==> config.mk <==
export PLATFORM = ihp-sg13g2
export DESIGN_NAME = fetch_sequencer_flat
export DESIGN_NICKNAME = d
export VERILOG_FILES = /design/src/rtl/fetch_sequencer_if.sv /design/src/rtl/fetch_sequencer.sv /design/src/flat_wrapper.sv
export SDC_FILE = /design/constraint.sdc
export NUM_CORES = 1
export LEC_CHECK = 0
export BUFFER_PORTS_ARGS = -buffer_cell sg13g2_buf_4
export CORE_MARGIN = 22
export CORE_UTILIZATION = 49
export CTS_CLUSTER_DIAMETER = 80
export DETAILED_ROUTE_END_ITERATION = 8
export GPL_ROUTABILITY_DRIVEN = 1
export HOLD_SLACK_MARGIN = 0.02
export PLACE_DENSITY = 0.82
export SETUP_SLACK_MARGIN = 0.15
export SLEW_MARGIN = 5
export SYNTH_ARGS = -nofsm -noshare
export SYNTH_HDL_FRONTEND = slang
export SYNTH_SLANG_ARGS = --single-unit
==> constraint.sdc <==
create_clock -name clk -period 1.4 [get_ports clk]
set_clock_uncertainty 0.2 [all_clocks]
set_input_delay 0 -clock clk [delete_from_list [all_inputs] [get_ports clk]]
set_output_delay 0 -clock clk [all_outputs]
set_load 0.02 [all_outputs]
==> src/rtl/fetch_sequencer_if.sv <==
// fetch_sequencer_if: imem request/response channel and the decode handoff of the fetch stage.
interface fetch_sequencer_if;
    logic        imem_req;
    logic [31:0] imem_addr;
    logic        imem_gnt;
    logic        imem_rvalid;
    logic [31:0] imem_rdata;
    logic        instr_valid;
    logic [31:0] instr;
    logic [31:0] instr_pc;
    logic        instr_ready;
    modport master (
        output imem_req, imem_addr, instr_valid, instr, instr_pc,
        input  imem_gnt, imem_rvalid, imem_rdata, instr_ready
    );
    modport slave (
        input  imem_req, imem_addr, instr_valid, instr, instr_pc,
        output imem_gnt, imem_rvalid, imem_rdata, instr_ready
    );
endinterface

==> src/rtl/fetch_sequencer.sv <==
// fetch_sequencer: drives the next PC and runs one-outstanding imem fetches into decode.
module fetch_sequencer #(
    parameter logic [31:0] TRAP_VECTOR = 32'h0000_0100
) (
    input  logic              clk,
    input  logic              reset,
    input  logic [31:0]       pc_out,
    output logic [31:0]       pc_in,
    fetch_sequencer_if.master bus,
    input  logic              redirect_valid,
    input  logic [31:0]       redirect_target,
    output logic              misalign_fault,
    output logic [31:0]       fault_addr
);
    localparam logic [1:0] S_REQ   = 2'd0;
    localparam logic [1:0] S_WAIT  = 2'd1;
    localparam logic [1:0] S_HOLD  = 2'd2;
    localparam logic [1:0] S_DRAIN = 2'd3;

    logic [1:0]  state_q, state_d;
    logic        instr_valid_q, instr_valid_d;
    logic [31:0] instr_q, instr_d;
    logic [31:0] instr_pc_q, instr_pc_d;
    logic        misalign_fault_q, misalign_fault_d;
    logic [31:0] fault_addr_q, fault_addr_d;
    logic        misaligned;

    always_comb begin
        misaligned       = redirect_valid & (redirect_target[1:0] != 2'b00);
        state_d          = state_q;
        instr_valid_d    = instr_valid_q;
        instr_d          = instr_q;
        instr_pc_d       = instr_pc_q;
        misalign_fault_d = misaligned;
        fault_addr_d     = misaligned ? redirect_target : fault_addr_q;
        pc_in            = pc_out;
        case (state_q)
            S_REQ:  state_d = bus.imem_gnt ? S_WAIT : S_REQ;
            S_WAIT: if (bus.imem_rvalid) begin
                state_d       = S_HOLD;
                instr_valid_d = 1'b1;
                instr_d       = bus.imem_rdata;
                instr_pc_d    = pc_out;
            end
            S_HOLD: if (bus.instr_ready) begin
                state_d       = S_REQ;
                instr_valid_d = 1'b0;
                pc_in         = pc_out + 32'd4;
            end
            default: state_d = bus.imem_rvalid ? S_REQ : S_DRAIN;
        endcase
        // A redirect squashes whatever is in flight; an accepted but unanswered fetch must be drained.
        if (redirect_valid) begin
            pc_in         = misaligned ? TRAP_VECTOR : redirect_target;
            instr_valid_d = 1'b0;
            instr_d       = instr_q;
            instr_pc_d    = instr_pc_q;
            case (state_q)
                S_REQ:           state_d = bus.imem_gnt ? S_DRAIN : S_REQ;
                S_WAIT, S_DRAIN: state_d = bus.imem_rvalid ? S_REQ : S_DRAIN;
                default:         state_d = S_REQ;
            endcase
        end
        if (reset) pc_in = 32'h0;
    end

    always_ff @(posedge clk) begin
        if (reset) begin
            state_q          <= S_REQ;
            instr_valid_q    <= 1'b0;
            instr_q          <= 32'h0;
            instr_pc_q       <= 32'h0;
            misalign_fault_q <= 1'b0;
            fault_addr_q     <= 32'h0;
        end else begin
            state_q          <= state_d;
            instr_valid_q    <= instr_valid_d;
            instr_q          <= instr_d;
            instr_pc_q       <= instr_pc_d;
            misalign_fault_q <= misalign_fault_d;
            fault_addr_q     <= fault_addr_d;
        end
    end

    assign bus.imem_req    = !reset && (state_q == S_REQ);
    assign bus.imem_addr   = pc_out;
    assign bus.instr_valid = instr_valid_q;
    assign bus.instr       = instr_q;
    assign bus.instr_pc    = instr_pc_q;
    assign misalign_fault  = misalign_fault_q;
    assign fault_addr      = fault_addr_q;
endmodule

==> src/flat_wrapper.sv <==
// flat-port wrapper written by rule: the top's interface ports become plain ports
module fetch_sequencer_flat 
#(
    parameter logic [31:0] TRAP_VECTOR = 32'h0000_0100
)
  (clk, reset, pc_out, pc_in, redirect_valid, redirect_target, misalign_fault, fault_addr, bus_imem_req, bus_imem_addr, bus_instr_valid, bus_instr, bus_instr_pc, bus_imem_gnt, bus_imem_rvalid, bus_imem_rdata, bus_instr_ready);
  fetch_sequencer_if bus_i ();
  input  logic clk;
  input  logic reset;
  input  logic [31:0] pc_out;
  output logic [31:0] pc_in;
  input  logic redirect_valid;
  input  logic [31:0] redirect_target;
  output logic misalign_fault;
  output logic [31:0] fault_addr;
  output wire logic [$bits(bus_i.imem_req)-1:0] bus_imem_req;
  output wire logic [$bits(bus_i.imem_addr)-1:0] bus_imem_addr;
  output wire logic [$bits(bus_i.instr_valid)-1:0] bus_instr_valid;
  output wire logic [$bits(bus_i.instr)-1:0] bus_instr;
  output wire logic [$bits(bus_i.instr_pc)-1:0] bus_instr_pc;
  input wire logic [$bits(bus_i.imem_gnt)-1:0] bus_imem_gnt;
  input wire logic [$bits(bus_i.imem_rvalid)-1:0] bus_imem_rvalid;
  input wire logic [$bits(bus_i.imem_rdata)-1:0] bus_imem_rdata;
  input wire logic [$bits(bus_i.instr_ready)-1:0] bus_instr_ready;
  assign bus_imem_req = bus_i.imem_req;
  assign bus_imem_addr = bus_i.imem_addr;
  assign bus_instr_valid = bus_i.instr_valid;
  assign bus_instr = bus_i.instr;
  assign bus_instr_pc = bus_i.instr_pc;
  assign bus_i.imem_gnt = bus_imem_gnt;
  assign bus_i.imem_rvalid = bus_imem_rvalid;
  assign bus_i.imem_rdata = bus_imem_rdata;
  assign bus_i.instr_ready = bus_instr_ready;
  fetch_sequencer #(.TRAP_VECTOR(TRAP_VECTOR)) u_core (.clk(clk), .reset(reset), .pc_out(pc_out), .pc_in(pc_in), .bus(bus_i), .redirect_valid(redirect_valid), .redirect_target(redirect_target), .misalign_fault(misalign_fault), .fault_addr(fault_addr));
endmodule
* After elaboration in Yosys (flattened, before gate mapping)
Cells that the tools add are included.
** Storage, ports and cells
- Register bits :: 100
- Input bits :: 102
** Operators by class
- Add/sub/neg operators :: 1
- Equal/unequal tests :: 7
- Multiplexer cells :: 16
- Bitwise operators :: 2
- Reduce and logical (&&, ||, !) cells :: 10
** Operators by type and width (count)
- two-way mux 32 bit :: 5
- adder 32 x 3 -> 32 bit, second input constant :: 1
- two-way mux 2 bit :: 5
- inequality test 3 bit, second input constant :: 2
- case mux 2 bit (3 select lines) :: 1
- AND reduction 3 bit :: 2
- == test 2 bit, second input constant :: 2
- inequality test 2 bit, second input constant :: 2
- case mux 2 bit (2 select lines) :: 1
- nonzero test 2 bit :: 2
- OR reduction 2 bit :: 2
- two-way mux 1 bit :: 3
- == test 2 x 1 -> 1 bit, second input constant :: 1
- zero test 2 bit :: 1
- case mux 1 bit (2 select lines) :: 1
- AND reduction 2 bit :: 1
- bitwise AND 1 bit :: 1
- logical AND 1 bit :: 1
- zero test 1 bit :: 1
- inverter 1 bit :: 1

* Depth between registers and ports, before layout
Gate-level depths: netlist of run 1.
- Word-level depth :: 5
- Gate-level depth with buffers :: 9
- Gate-level depth less buffers :: 5

* Worst setup path after synthesis of run 1
No wires, ideal clock.
- Kind :: flip-flop to output port
- Start point :: reg u_core.state_q[0]
- End point :: out pc_in[8]
- Arrival :: 1184 ps
- Required time :: 1200 ps
- Slack :: 16 ps
- Stages on the path, launching flop included :: 9
- Path buffers :: 4
- Cells stage by stage :: dfrbpq_1 -> buf_8 -> nand3b_1 -> buf_4 -> or4_1 -> buf_4 -> buf_8 -> xnor2_1 -> a221oi_1
** Between the ends
- Word-level cells in the longest chain between the ends :: 4
** RTL lines
- start: declaration :: line fetch_sequencer.sv:20 : logic [1:0] state_q, state_d;
- start signal: assignment :: line fetch_sequencer.sv:76 : state_q <= state_d;
- == test 2 bit :: line fetch_sequencer.sv:37 : case (state_q)
- two-way mux 32 bit :: line fetch_sequencer.sv:37
- two-way mux 32 bit :: line fetch_sequencer.sv:53 : if (redirect_valid) begin
- two-way mux 32 bit :: line fetch_sequencer.sv:64 : if (reset) pc_in = 32'h0;
- end: declaration :: line flat_wrapper.sv:11 : output logic [31:0] pc_in;
Every way passes these cells.

* Worst setup path after layout of run 1
- Start point :: reg u_core.state_q[0]
- End point :: out pc_in[18]
The elaborated chain is that of the path after synthesis.

==> metrics, run 1 <==
first-pass GRT wire length about 63 mm; Fillers approximately 250; Hold Path Cell Cnt 4; sequential share of the synthesized area 50.1%; placed cell count between 1000 and 1500; slowest cell delay on critical path around 0.28 ns; TAP cells 0; Relative slew margins 87.2%; ant diodes 0; final std cell area, no fill 19100 sq um; Buffers on Ports about 260; syn_area_per_cell ~15 sq um; vias after detailed routing ~8400; WS Path Type register to primary output; Crit. Startpoint u_core.state_q[0]; DRT Pass-1 Iters 5; worst-skew pair later-pin latency ~0.31 ns; FF-to-FF Start u_core.state_q[1]; Clock Power Share 33.8%; Cell variety after synth 29; WL final about 53 mm; Crit. End Element primary output; commonest cells after routing, fill and taps aside buf_4, nand2_1, dlygate4sd3_1; CTS max path bufs 2; post-route core utilization around 97%; vias per cell roughly 6.9; Final Hold Fails 0; r2r setup slk -0.17 ns; crit path DAT ~1.7 ns; ANT nets after route 0; vias in the first global route ~7400; CP Buf/Inv Count 3; GRT Util Overall between 15 and 20%; violated checks fanout limit, setup timing; area occupied by multi-input gates roughly 5000 sq um; root buf cell buf_8; Critical Path Most Common Cell buf_8; Net Switching approximately 1800 uW; CP Max Fanout 5; clock sink total 100; Remaining Overflow, GRT 0; final slew viol count 0; P_int about 6400 uW; Peak supply drop 9.18 mV; Least-Margin Pin Slew approximately 0.32 ns; crit path setup slack, layout -0.504 ns; nets@finish 1305; Die Span X ~190 um; final instance count without filler cells roughly 1200; Initial Util about half; CTS tree done; CP delay by family, top simple AND/OR/NAND/NOR gates; crit path to pc_in[18]; average wire per standard cell approximately 44 um; leakage power about 0.33 uW; RSZ-0062 raised after global routing true; Placed Area 14400 sq um; logic gate share of total power ~17%; Final Critical Period 1.90 ns; drt drc 0; pwr dens 431 nW/um^2; Critical Path Slowest Stage Cell or4_1; crit path cell chain nand3b_1, or4_1, buf_8, buf_8, nor3_2, xnor2_1, o21ai_1, buf_4; Die Span Y roughly 190 um; CP Launch Type register; Reg2Reg Depth 10; Synthesis Warnings 1; register bit total from synthesis 100; Hold Path Class input pin to primary output; FF/Latch Area approximately 4900 sq um; Rows 37; Mapped Cells ~660; TritonCTS Buffers 17; pre-CTS setup slack -0.0138 ns; most common cell after layout, fill and taps aside buf_4; CP Data Required Time ~1.2 ns; Area Overhead vs Synth 95.1%; Flop pwr share roughly half; pin count of the biggest net entering global routing 17; Net Sw Frac ~22%; initial antenna violation count 0; # IOs 265; Levels on crit path 8; fin crit share 136%; Max H-tree Level 4; r2r endpoint u_core.bus.instr_pc[29]; share of layout cells above drive strength 1 about 43%; RD Place Congestion between 0.5 and 0.6; count of final setup violators 95; initial detailed-routing violation count between 1000 and 1500; Max Cap Viol 0; core area between 15000 and 20000 sq um; status finished with violations; max frequency between 500 and 600 MHz; clock-pin slew on the worst setup and hold paths about 0.03 ns; hpwl dp ~24 mm; Die Area 34300 sq um; max-fanout violation count 1; Mapped Area ~9800 sq um
registers in the layout, summed over array words and instances, names as in the netlist:
name                    flops
u_core.bus.instr_valid      1
u_core.misalign_fault       1
u_core.state_q              2
u_core.fault_addr          32
u_core.bus.instr           32
u_core.bus.instr_pc        32
cell usage after synthesis (all sizes together):
cell type / number / area share (%)
nor4: 10 / 2.0
nand2b: 1 / 0.093
xor2: 4 / 0.59
tiehi: 1 / 0.074
o21ai: 30 / 2.8
inv: 12 / 0.67
nand3b: 2 / 0.26
or3: 2 / 0.26
or2: 4 / 0.37
nor3: 11 / 1.5
and2: 4 / 0.37
and4: 1 / 0.15
nor2b: 2 / 0.19
nand3: 7 / 0.65
nand2: 230 / 17
a21o: 1 / 0.13
a21oi: 99 / 9.2
buf: 84 / 7.0
nor2: 15 / 1.1
a221oi: 2 / 0.30
or4: 5 / 0.74
dfrbpq: 100 / 50
xnor2: 25 / 3.7
nand4: 7 / 0.78
worst min path at each step:
stage | start | to
finish | redirect_target[14] | pc_in[14]
global placement | pc_out[8] | bus_imem_addr[8]
detailed placement | pc_out[0] | bus_imem_addr[0]
global route | redirect_target[14] | pc_in[14]
CTS | redirect_valid | u_core.misalign_fault
floorplan | pc_out[0] | bus_imem_addr[0]
area by class of cell:
type	instances	area share [%]
tie cells	100	3.80
inverters	12	0.342
clock buffers	17	3.93
multi-input cells	462	25.4
repair buffers	510	40.5
flip-flops and latches	100	25.7
clock inverters	12	0.342
worst reg2reg max path: stages (launching register included):
cell and delay (ns):
dfrbpq_2 0.19, buf_2 0.08, buf_8 0.08, nand2b_2 0.15
nor3_2 0.18, buf_1 0.12, buf_2 0.09, buf_8 0.09
buf_16 0.08, nand2_2 0.08, a21oi_2 0.10
kinds of logic after synthesis:
group                  count (synthesis)  synth area share [%]
XOR/XNOR                              29                  4.30
buffers and inverters                 96                  7.62
flip-flops                           100                  50.1
AND/OR/NAND/NOR                      301                  25.6
other                                  1                0.0742
AO/OA/AOI/OAI                        132                  12.4
per-stage QoR:
step	setup TNS [ns]	hold WS (ns)	power, uW
final	-16.37	0.0400	8220
after global routing	-19.29	0.0453	8330
after CTS	-6.22	-0.0892	7870
after detailed placement	-0.0514	-0.0548	4920
after global placement	0	-0.0535	4910
after floorplan	0	-0.109	4410
per-layer routing:
metal	track usage, %	routed length [um]	vias to the layer above
Metal1	-	-	3218
Metal4	3.61	9660	44
Metal5	0	222	-
Metal3	22.5	18900	1057
Metal2	46.2	24400	4077
power groups by stage:
stage	clock, uW	sequential [uW]	combinational [uW]
6_report	2780	4030	1410
5_1_grt	2840	4040	1450
4_1_cts	2650	4020	1200
3_5_place_dp	0	4050	870
3_3_place_gp	0	4050	862
2_1_floorplan	0	4090	312
repair_timing:
| item | CTS | global route |
|---|---|---|
| pin swaps | 97 | 61 |
| hold endpoints to repair | 133 | 2 |
| hold buffers | 121 | 2 |
| gates resized for setup | 165 | 94 |
| setup endpoints to repair | 92 | 118 |
| setup buffers | 28 | 23 |
Power figures use the tool's default switching activity.
==> run 2: changes to the inputs <==
--- a/config.mk
+++ b/config.mk
@@ -12,6 +12,7 @@
 export DETAILED_ROUTE_END_ITERATION = 8
 export GPL_ROUTABILITY_DRIVEN = 1
 export HOLD_SLACK_MARGIN = 0.02
+export MAX_ROUTING_LAYER = Metal4
 export PLACE_DENSITY = 0.82
 export SETUP_SLACK_MARGIN = 0.15
 export SLEW_MARGIN = 5
==> constraint.sdc (replaced) <==
create_clock -name clk -period 1.4 [get_ports clk]
set_clock_uncertainty 0.2 [all_clocks]
set_input_delay 0.28 -clock clk [delete_from_list [all_inputs] [get_ports clk]]
set_output_delay 0.28 -clock clk [all_outputs]
set_load 0.02 [all_outputs]
==> metrics, run 2 (same netlist as run 1, synthesis figures left out) <==
crit path cell chain nand3b_1, or4_1, buf_8, buf_8, nor3_2, xnor2_1, o21ai_1, buf_4; DRT Pass-1 Iters 5 (unchanged); core area 19700 sq um (unchanged); hpwl dp 26.2 mm (+10%); worst-skew pair later-pin latency 0.29 ns (-0.02 ns); clock-pin slew on the worst setup and hold paths 0.03 ns (about the same); Metal2 wire length 19.3 mm (-21%); share of layout cells above drive strength 1 31.4% (-12 points); CP delay by family, top simple AND/OR/NAND/NOR gates; Rows 37 (unchanged); Remaining Overflow, GRT 0 (unchanged); Relative slew margins 91.4% (+4.3 points); GRT Max-Usage Layer Metal2; max-fanout violation count 1 (unchanged); RSZ-0062 raised after global routing true; # IOs 265 (unchanged); TritonCTS Buffers 17 (unchanged); Metal4 WL post-DR 2.19 mm (-77%); pwr dens 448 nW/um^2 (+4.1%); CP Launch Type register; slowest cell delay on critical path 0.28 ns (about the same); drt drc 0 (unchanged); Fin Hold WS 0.0412 ns (+0.00115 ns); Initial Util 49.6% (unchanged); initial antenna violation count 0 (unchanged); max frequency 509 MHz (-3.2%); Critical Path Most Common Cell buf_8; CTS max path bufs 2 (unchanged); CTS tree done; Area Overhead vs Synth 77.1%; Die Span X 185 um (unchanged); clock sink total 100 (unchanged); pin count of the biggest net entering global routing 17 (unchanged); Buffers on Ports 264 (unchanged); Placed Area 15100 sq um (+4.3%); Metal2 Usage GRT 37.0% (-9.2 points); GR Layer Usage Metal3 18.3% (-4.3 points); CP Buf/Inv Count 3 (unchanged); Final Critical Period 1.97 ns (+0.0624 ns); status finished with violations; CP Max Fanout 5 (unchanged); commonest cells after routing, fill and taps aside buf_4, nand2_1, dfrbpq_1, tiehi, a21oi_1; vias in the first global route 6539 (-11%); first-pass GRT wire length 50.7 mm (-20%); r2r setup slk -0.06 ns (+0.11 ns); Metal3 WL 13.7 mm (-27%); crit path setup slack, layout -0.566 ns (-0.0624 ns); post-route core utilization 87.8% (-8.9 points); Max Cap Viol 0 (unchanged); Setup TNS -15.48 ns (+0.894 ns); GRT Util Overall 18.7% (+1.5 points); Critical Path Slowest Stage Cell or4_1; vias after detailed routing 6550 (-22%); Peak supply drop 21.0 mV (+130%); leakage power 0.344 uW (+4.5%); fin crit share 140% (+4.5 points); Least-Margin Pin Slew 0.215 ns (-0.107 ns); ant diodes 0 (unchanged); average wire per standard cell 29.8 um (-32%); violated checks fanout limit, setup timing; final std cell area, no fill 17300 sq um (-9.2%); CP Data Required Time 0.92 ns (-0.28 ns); WL final 35.2 mm (-34%); vias per cell 5.54 (-20%); GR Util Metal4 0.985% (-2.6 points); Hold Path Class input pin to register; Max H-tree Level 4 (unchanged); TAP cells 0 (unchanged); final slew viol count 0 (unchanged); WS Path Type register to primary output; count of final setup violators 63 (-34%); Die Area 34300 sq um (unchanged); initial detailed-routing violation count 539 (-56%); root buf cell buf_8; crit path DAT 1.49 ns (-0.21 ns); Crit. End Element primary output; ANT nets after route 0 (unchanged); Final Hold Fails 0 (unchanged); RD Place Congestion 0.760 (+28%); Die Span Y 185 um (unchanged); most common cell after layout, fill and taps aside buf_4; nets@finish 1275 (-2.3%)
-- run 2: changes by cell type in the layout (fill, tap and decap cells not counted), moves of 3 or more --
| cell | previous run | this run |
|---|---|---|
| a21oi_1 | 40 | 99 |
| dlygate4sd3_1 | 112 | 67 |
| a21oi_2 | 59 | 0 |
| nand2_1 | 141 | 225 |
| nand2_2 | 89 | 5 |
| dlygate4sd2_1 | 3 | 0 |
| buf_1 | 68 | 95 |
| buf_16 | 34 | 19 |
| buf_8 | 20 | 24 |
-- run 2: final cells by class --
type	count	area, sq um
clock buffers	17	749
clock inverters	12	65.3
fillers	621	2400
inverters	12	79.8
multi-input cells	462	4230
flip-flops and latches	100	4900
tie cells	100	726
repair buffers	480	6590
-- run 2: power breakdown --
part           internal [uW]  total, uW  switching [uW]
logic                    582       1110             533
registers               3980       4020            35.8
clock network           1740       2640             903
-- run 2: path summary, 6_finish.rpt --
kind,start,to,depth (start not counted)
max,u_core.state_q[0],pc_in[20],8
min,pc_out[22],u_core.bus.instr_pc[22],4
max reg2reg,u_core.state_q[0],u_core.bus.instr[30],8
min reg2reg,u_core.bus.instr_pc[15],u_core.bus.instr_pc[15],2
-- run 2: timing repair --
action | in CTS | in global routing
pin swaps | 36 | 17
endpoints found under the hold margin | 67 | 0
setup endpoints to repair | 97 | 97
resized for setup | 30 | 11
setup buffers | 5 | 3
gates cloned | 0 | 0
hold buffers | 67 | 0
-- run 2: worst min-delay path, delay by kind of cell --
| kind | cells | cell delay [ns] |
|---|---|---|
| simple gates | 1 | 0.04 |
| buf+inv | 2 | 0.13 |
| compound gates | 1 | 0.05 |
-- run 2: per-layer routing --
layer	part of all wire [%]	up-vias
Metal2	55	3094
Metal1	-	3155
Metal5	0	-
Metal4	6.2	0
Metal3	39	301
-- run 2: per-stage QoR --
| step | setup WS (ns) | cells | total power [uW] |
|---|---|---|---|
| floorplan | -0.263 | 758 | 4420 |
| global placement | -0.480 | 1079 | 4960 |
| detailed placement | -0.543 | 1079 | 4980 |
| CTS | -0.557 | 1180 | 7750 |
| global route | -0.647 | 1183 | 7970 |
| finish | -0.566 | 1183 | 7770 |
==> run 3: changes to the inputs <==
==> constraint.sdc (replaced) <==
create_clock -name clk -period 1.4 [get_ports clk]
set_clock_uncertainty 0.2 [all_clocks]
set_input_delay 0.07 -clock clk [delete_from_list [all_inputs] [get_ports clk]]
set_output_delay 0.07 -clock clk [all_outputs]
set_load 0.02 [all_outputs]
==> metrics, run 3 (same netlist as run 1, synthesis figures left out) <==
average wire per standard cell 30.5 um (+2.5%); Buffers on Ports 264 (unchanged); GRT Util Overall 19.2% (+0.49 points); Least-Margin Pin Slew 0.442 ns (+0.228 ns); vias in the first global route 6507 (-0.49%); post-route core utilization 87.7% (-0.11 points); initial antenna violation count 0 (unchanged); clock-pin slew on the worst setup and hold paths 0.03 ns (about the same); Crit. End Element primary output; status finished with violations; ant diodes 0 (unchanged); root buf cell buf_8; final slew viol count 0 (unchanged); final std cell area, no fill 17300 sq um (-0.13%); CTS tree done; CP Launch Type register; core area 19700 sq um (unchanged); fin crit share 126% (-15 points); most common cell after layout, fill and taps aside buf_4; GR Layer Usage Metal3 18.4% (+0.17 points); CP delay by family, top simple AND/OR/NAND/NOR gates; GRT Max-Usage Layer Metal2; RSZ-0062 raised after global routing true; pwr dens 451 nW/um^2 (+0.58%); WL final 36.1 mm (+2.4%); Hold Path Cell Cnt 4 (unchanged); worst-skew pair later-pin latency 0.29 ns (about the same); initial detailed-routing violation count 537 (-0.37%); TAP cells 0 (unchanged); commonest cells after routing, fill and taps aside buf_4, nand2_1, dlygate4sd3_1; Relative slew margins 82.4% (-9.1 points); Final Critical Period 1.76 ns (-0.207 ns); nets@finish 1273 (-0.16%); slowest cell delay on critical path 0.19 ns (-0.09 ns); vias after detailed routing 6687 (+2.1%); # IOs 265 (unchanged); Rows 37 (unchanged); max-fanout violation count 1 (unchanged); CP Max Fanout 6 (+1); drt drc 0 (unchanged); pin count of the biggest net entering global routing 17 (unchanged); Remaining Overflow, GRT 0 (unchanged); TritonCTS Buffers 17 (unchanged); clock sink total 100 (unchanged); RD Place Congestion 0.751 (-1.1%); share of layout cells above drive strength 1 29.7% (-1.7 points); Critical Path Most Common Cell buf_8; Levels on crit path 8 (unchanged); CP Data Required Time 1.13 ns (+0.21 ns); ANT nets after route 0 (unchanged); crit path DAT 1.49 ns (about the same); Die Area 34300 sq um (unchanged); CP Buf/Inv Count 3 (unchanged); Final Hold Fails 0 (unchanged); crit path setup slack, layout -0.359 ns (+0.207 ns); Metal2 Usage GRT 38.4% (+1.4 points); CTS max path bufs 2 (unchanged); Die Span Y 185 um (unchanged); Initial Util 49.6% (unchanged); vias per cell 5.66 (+2.3%); crit path cell chain nand3b_1, or4_1, buf_8, buf_8, nor3_2, xnor2_1, o21ai_1, buf_4; GR Util Metal4 0.958% (-0.027 points); Placed Area 14500 sq um (-3.4%); Hold Path Class input pin to register; count of final setup violators 89 (+41%); Critical Path Slowest Stage Cell or4_1; first-pass GRT wire length 51.9 mm (+2.4%); Peak supply drop 35.1 mV (+67%); Max H-tree Level 4 (unchanged); Reg2Reg Depth 8 (unchanged); Area Overhead vs Synth 76.9%; WS Path Type register to primary output; DRT Pass-1 Iters 4 (-1); violated checks fanout limit, setup timing; leakage power 0.350 uW (+1.5%); Die Span X 185 um (unchanged); Fillers 596 (-4.0%); max frequency 568 MHz (+12%); Max Cap Viol 0 (unchanged); hpwl dp 24.4 mm (-7.2%)
-- run 3: changes by cell type in the layout (fill, tap and decap cells not counted), moves of 3 or more --
cell           delta
buf_16            -3
dlygate4sd3_1    +34
buf_8            -12
nand2_2           -3
buf_1            -25
dlygate4sd2_1     +3
nand2_1           +3
-- run 3: cell type report --
cell class / count / area, sq um / area share (%)
clock inverters: 12 / 65.3 / 0.377
multi-input cells: 462 / 4210 / 24.3
tie cells: 100 / 726 / 4.19
flip-flops and latches: 100 / 4900 / 28.3
repair buffers: 478 / 6600 / 38.1
clock buffers: 17 / 749 / 4.33
inverters: 12 / 65.3 / 0.377
-- run 3: worst paths after layout --
path / start / endpoint / slack [ns]
setup reg to reg: u_core.state_q[0] / u_core.bus.instr_pc[10] / -0.17
setup / recovery: u_core.state_q[0] / pc_in[12] / -0.36
hold / removal: redirect_valid / u_core.bus.instr_valid / 0.04
hold reg to reg: u_core.fault_addr[11] / u_core.fault_addr[11] / 0.10
-- run 3: worst register-to-register path, delay by kind of cell (launching register included) --
kind,cells,stage delay [ns]
AND/OR/NAND/NOR,4,0.52
buffers and inverters,3,0.46
AO/OA/AOI/OAI,1,0.09
flip-flops,1,0.18
-- run 3: per-layer routing --
metal	share of wire [%]	routed length (um)
Metal2	54	19600
Metal3	39	14100
Metal4	6.7	2410
Metal5	0	0
-- run 3: per-stage QoR --
stage          TNS, ns  hold slack, ns  power [uW]  worst slack, ns  std cells
4_1_cts          -8.49        -0.00279        7730           -0.316       1170
3_5_place_dp     -4.41          0.0320        4930           -0.145       1033
5_1_grt         -23.60          0.0204        8000           -0.435       1181
2_1_floorplan   -0.255         -0.0242        4410          -0.0419        758
3_3_place_gp     -1.23          0.0289        4920          -0.0827       1033
6_report        -14.55          0.0377        7810           -0.359       1181
-- run 3: power breakdown --
group          internal [uW]  total [uW]  switching (uW)
clock                   1740        2660             924
combinational            589        1130             541
sequential              3980        4020            35.1
-- run 3: repair_timing --
item	in CTS	in global routing
resized for setup	15	16
setup endpoints to repair	94	130
hold endpoints to repair	99	3
setup buffers	5	10
pin swaps	14	16
hold buffers	103	1
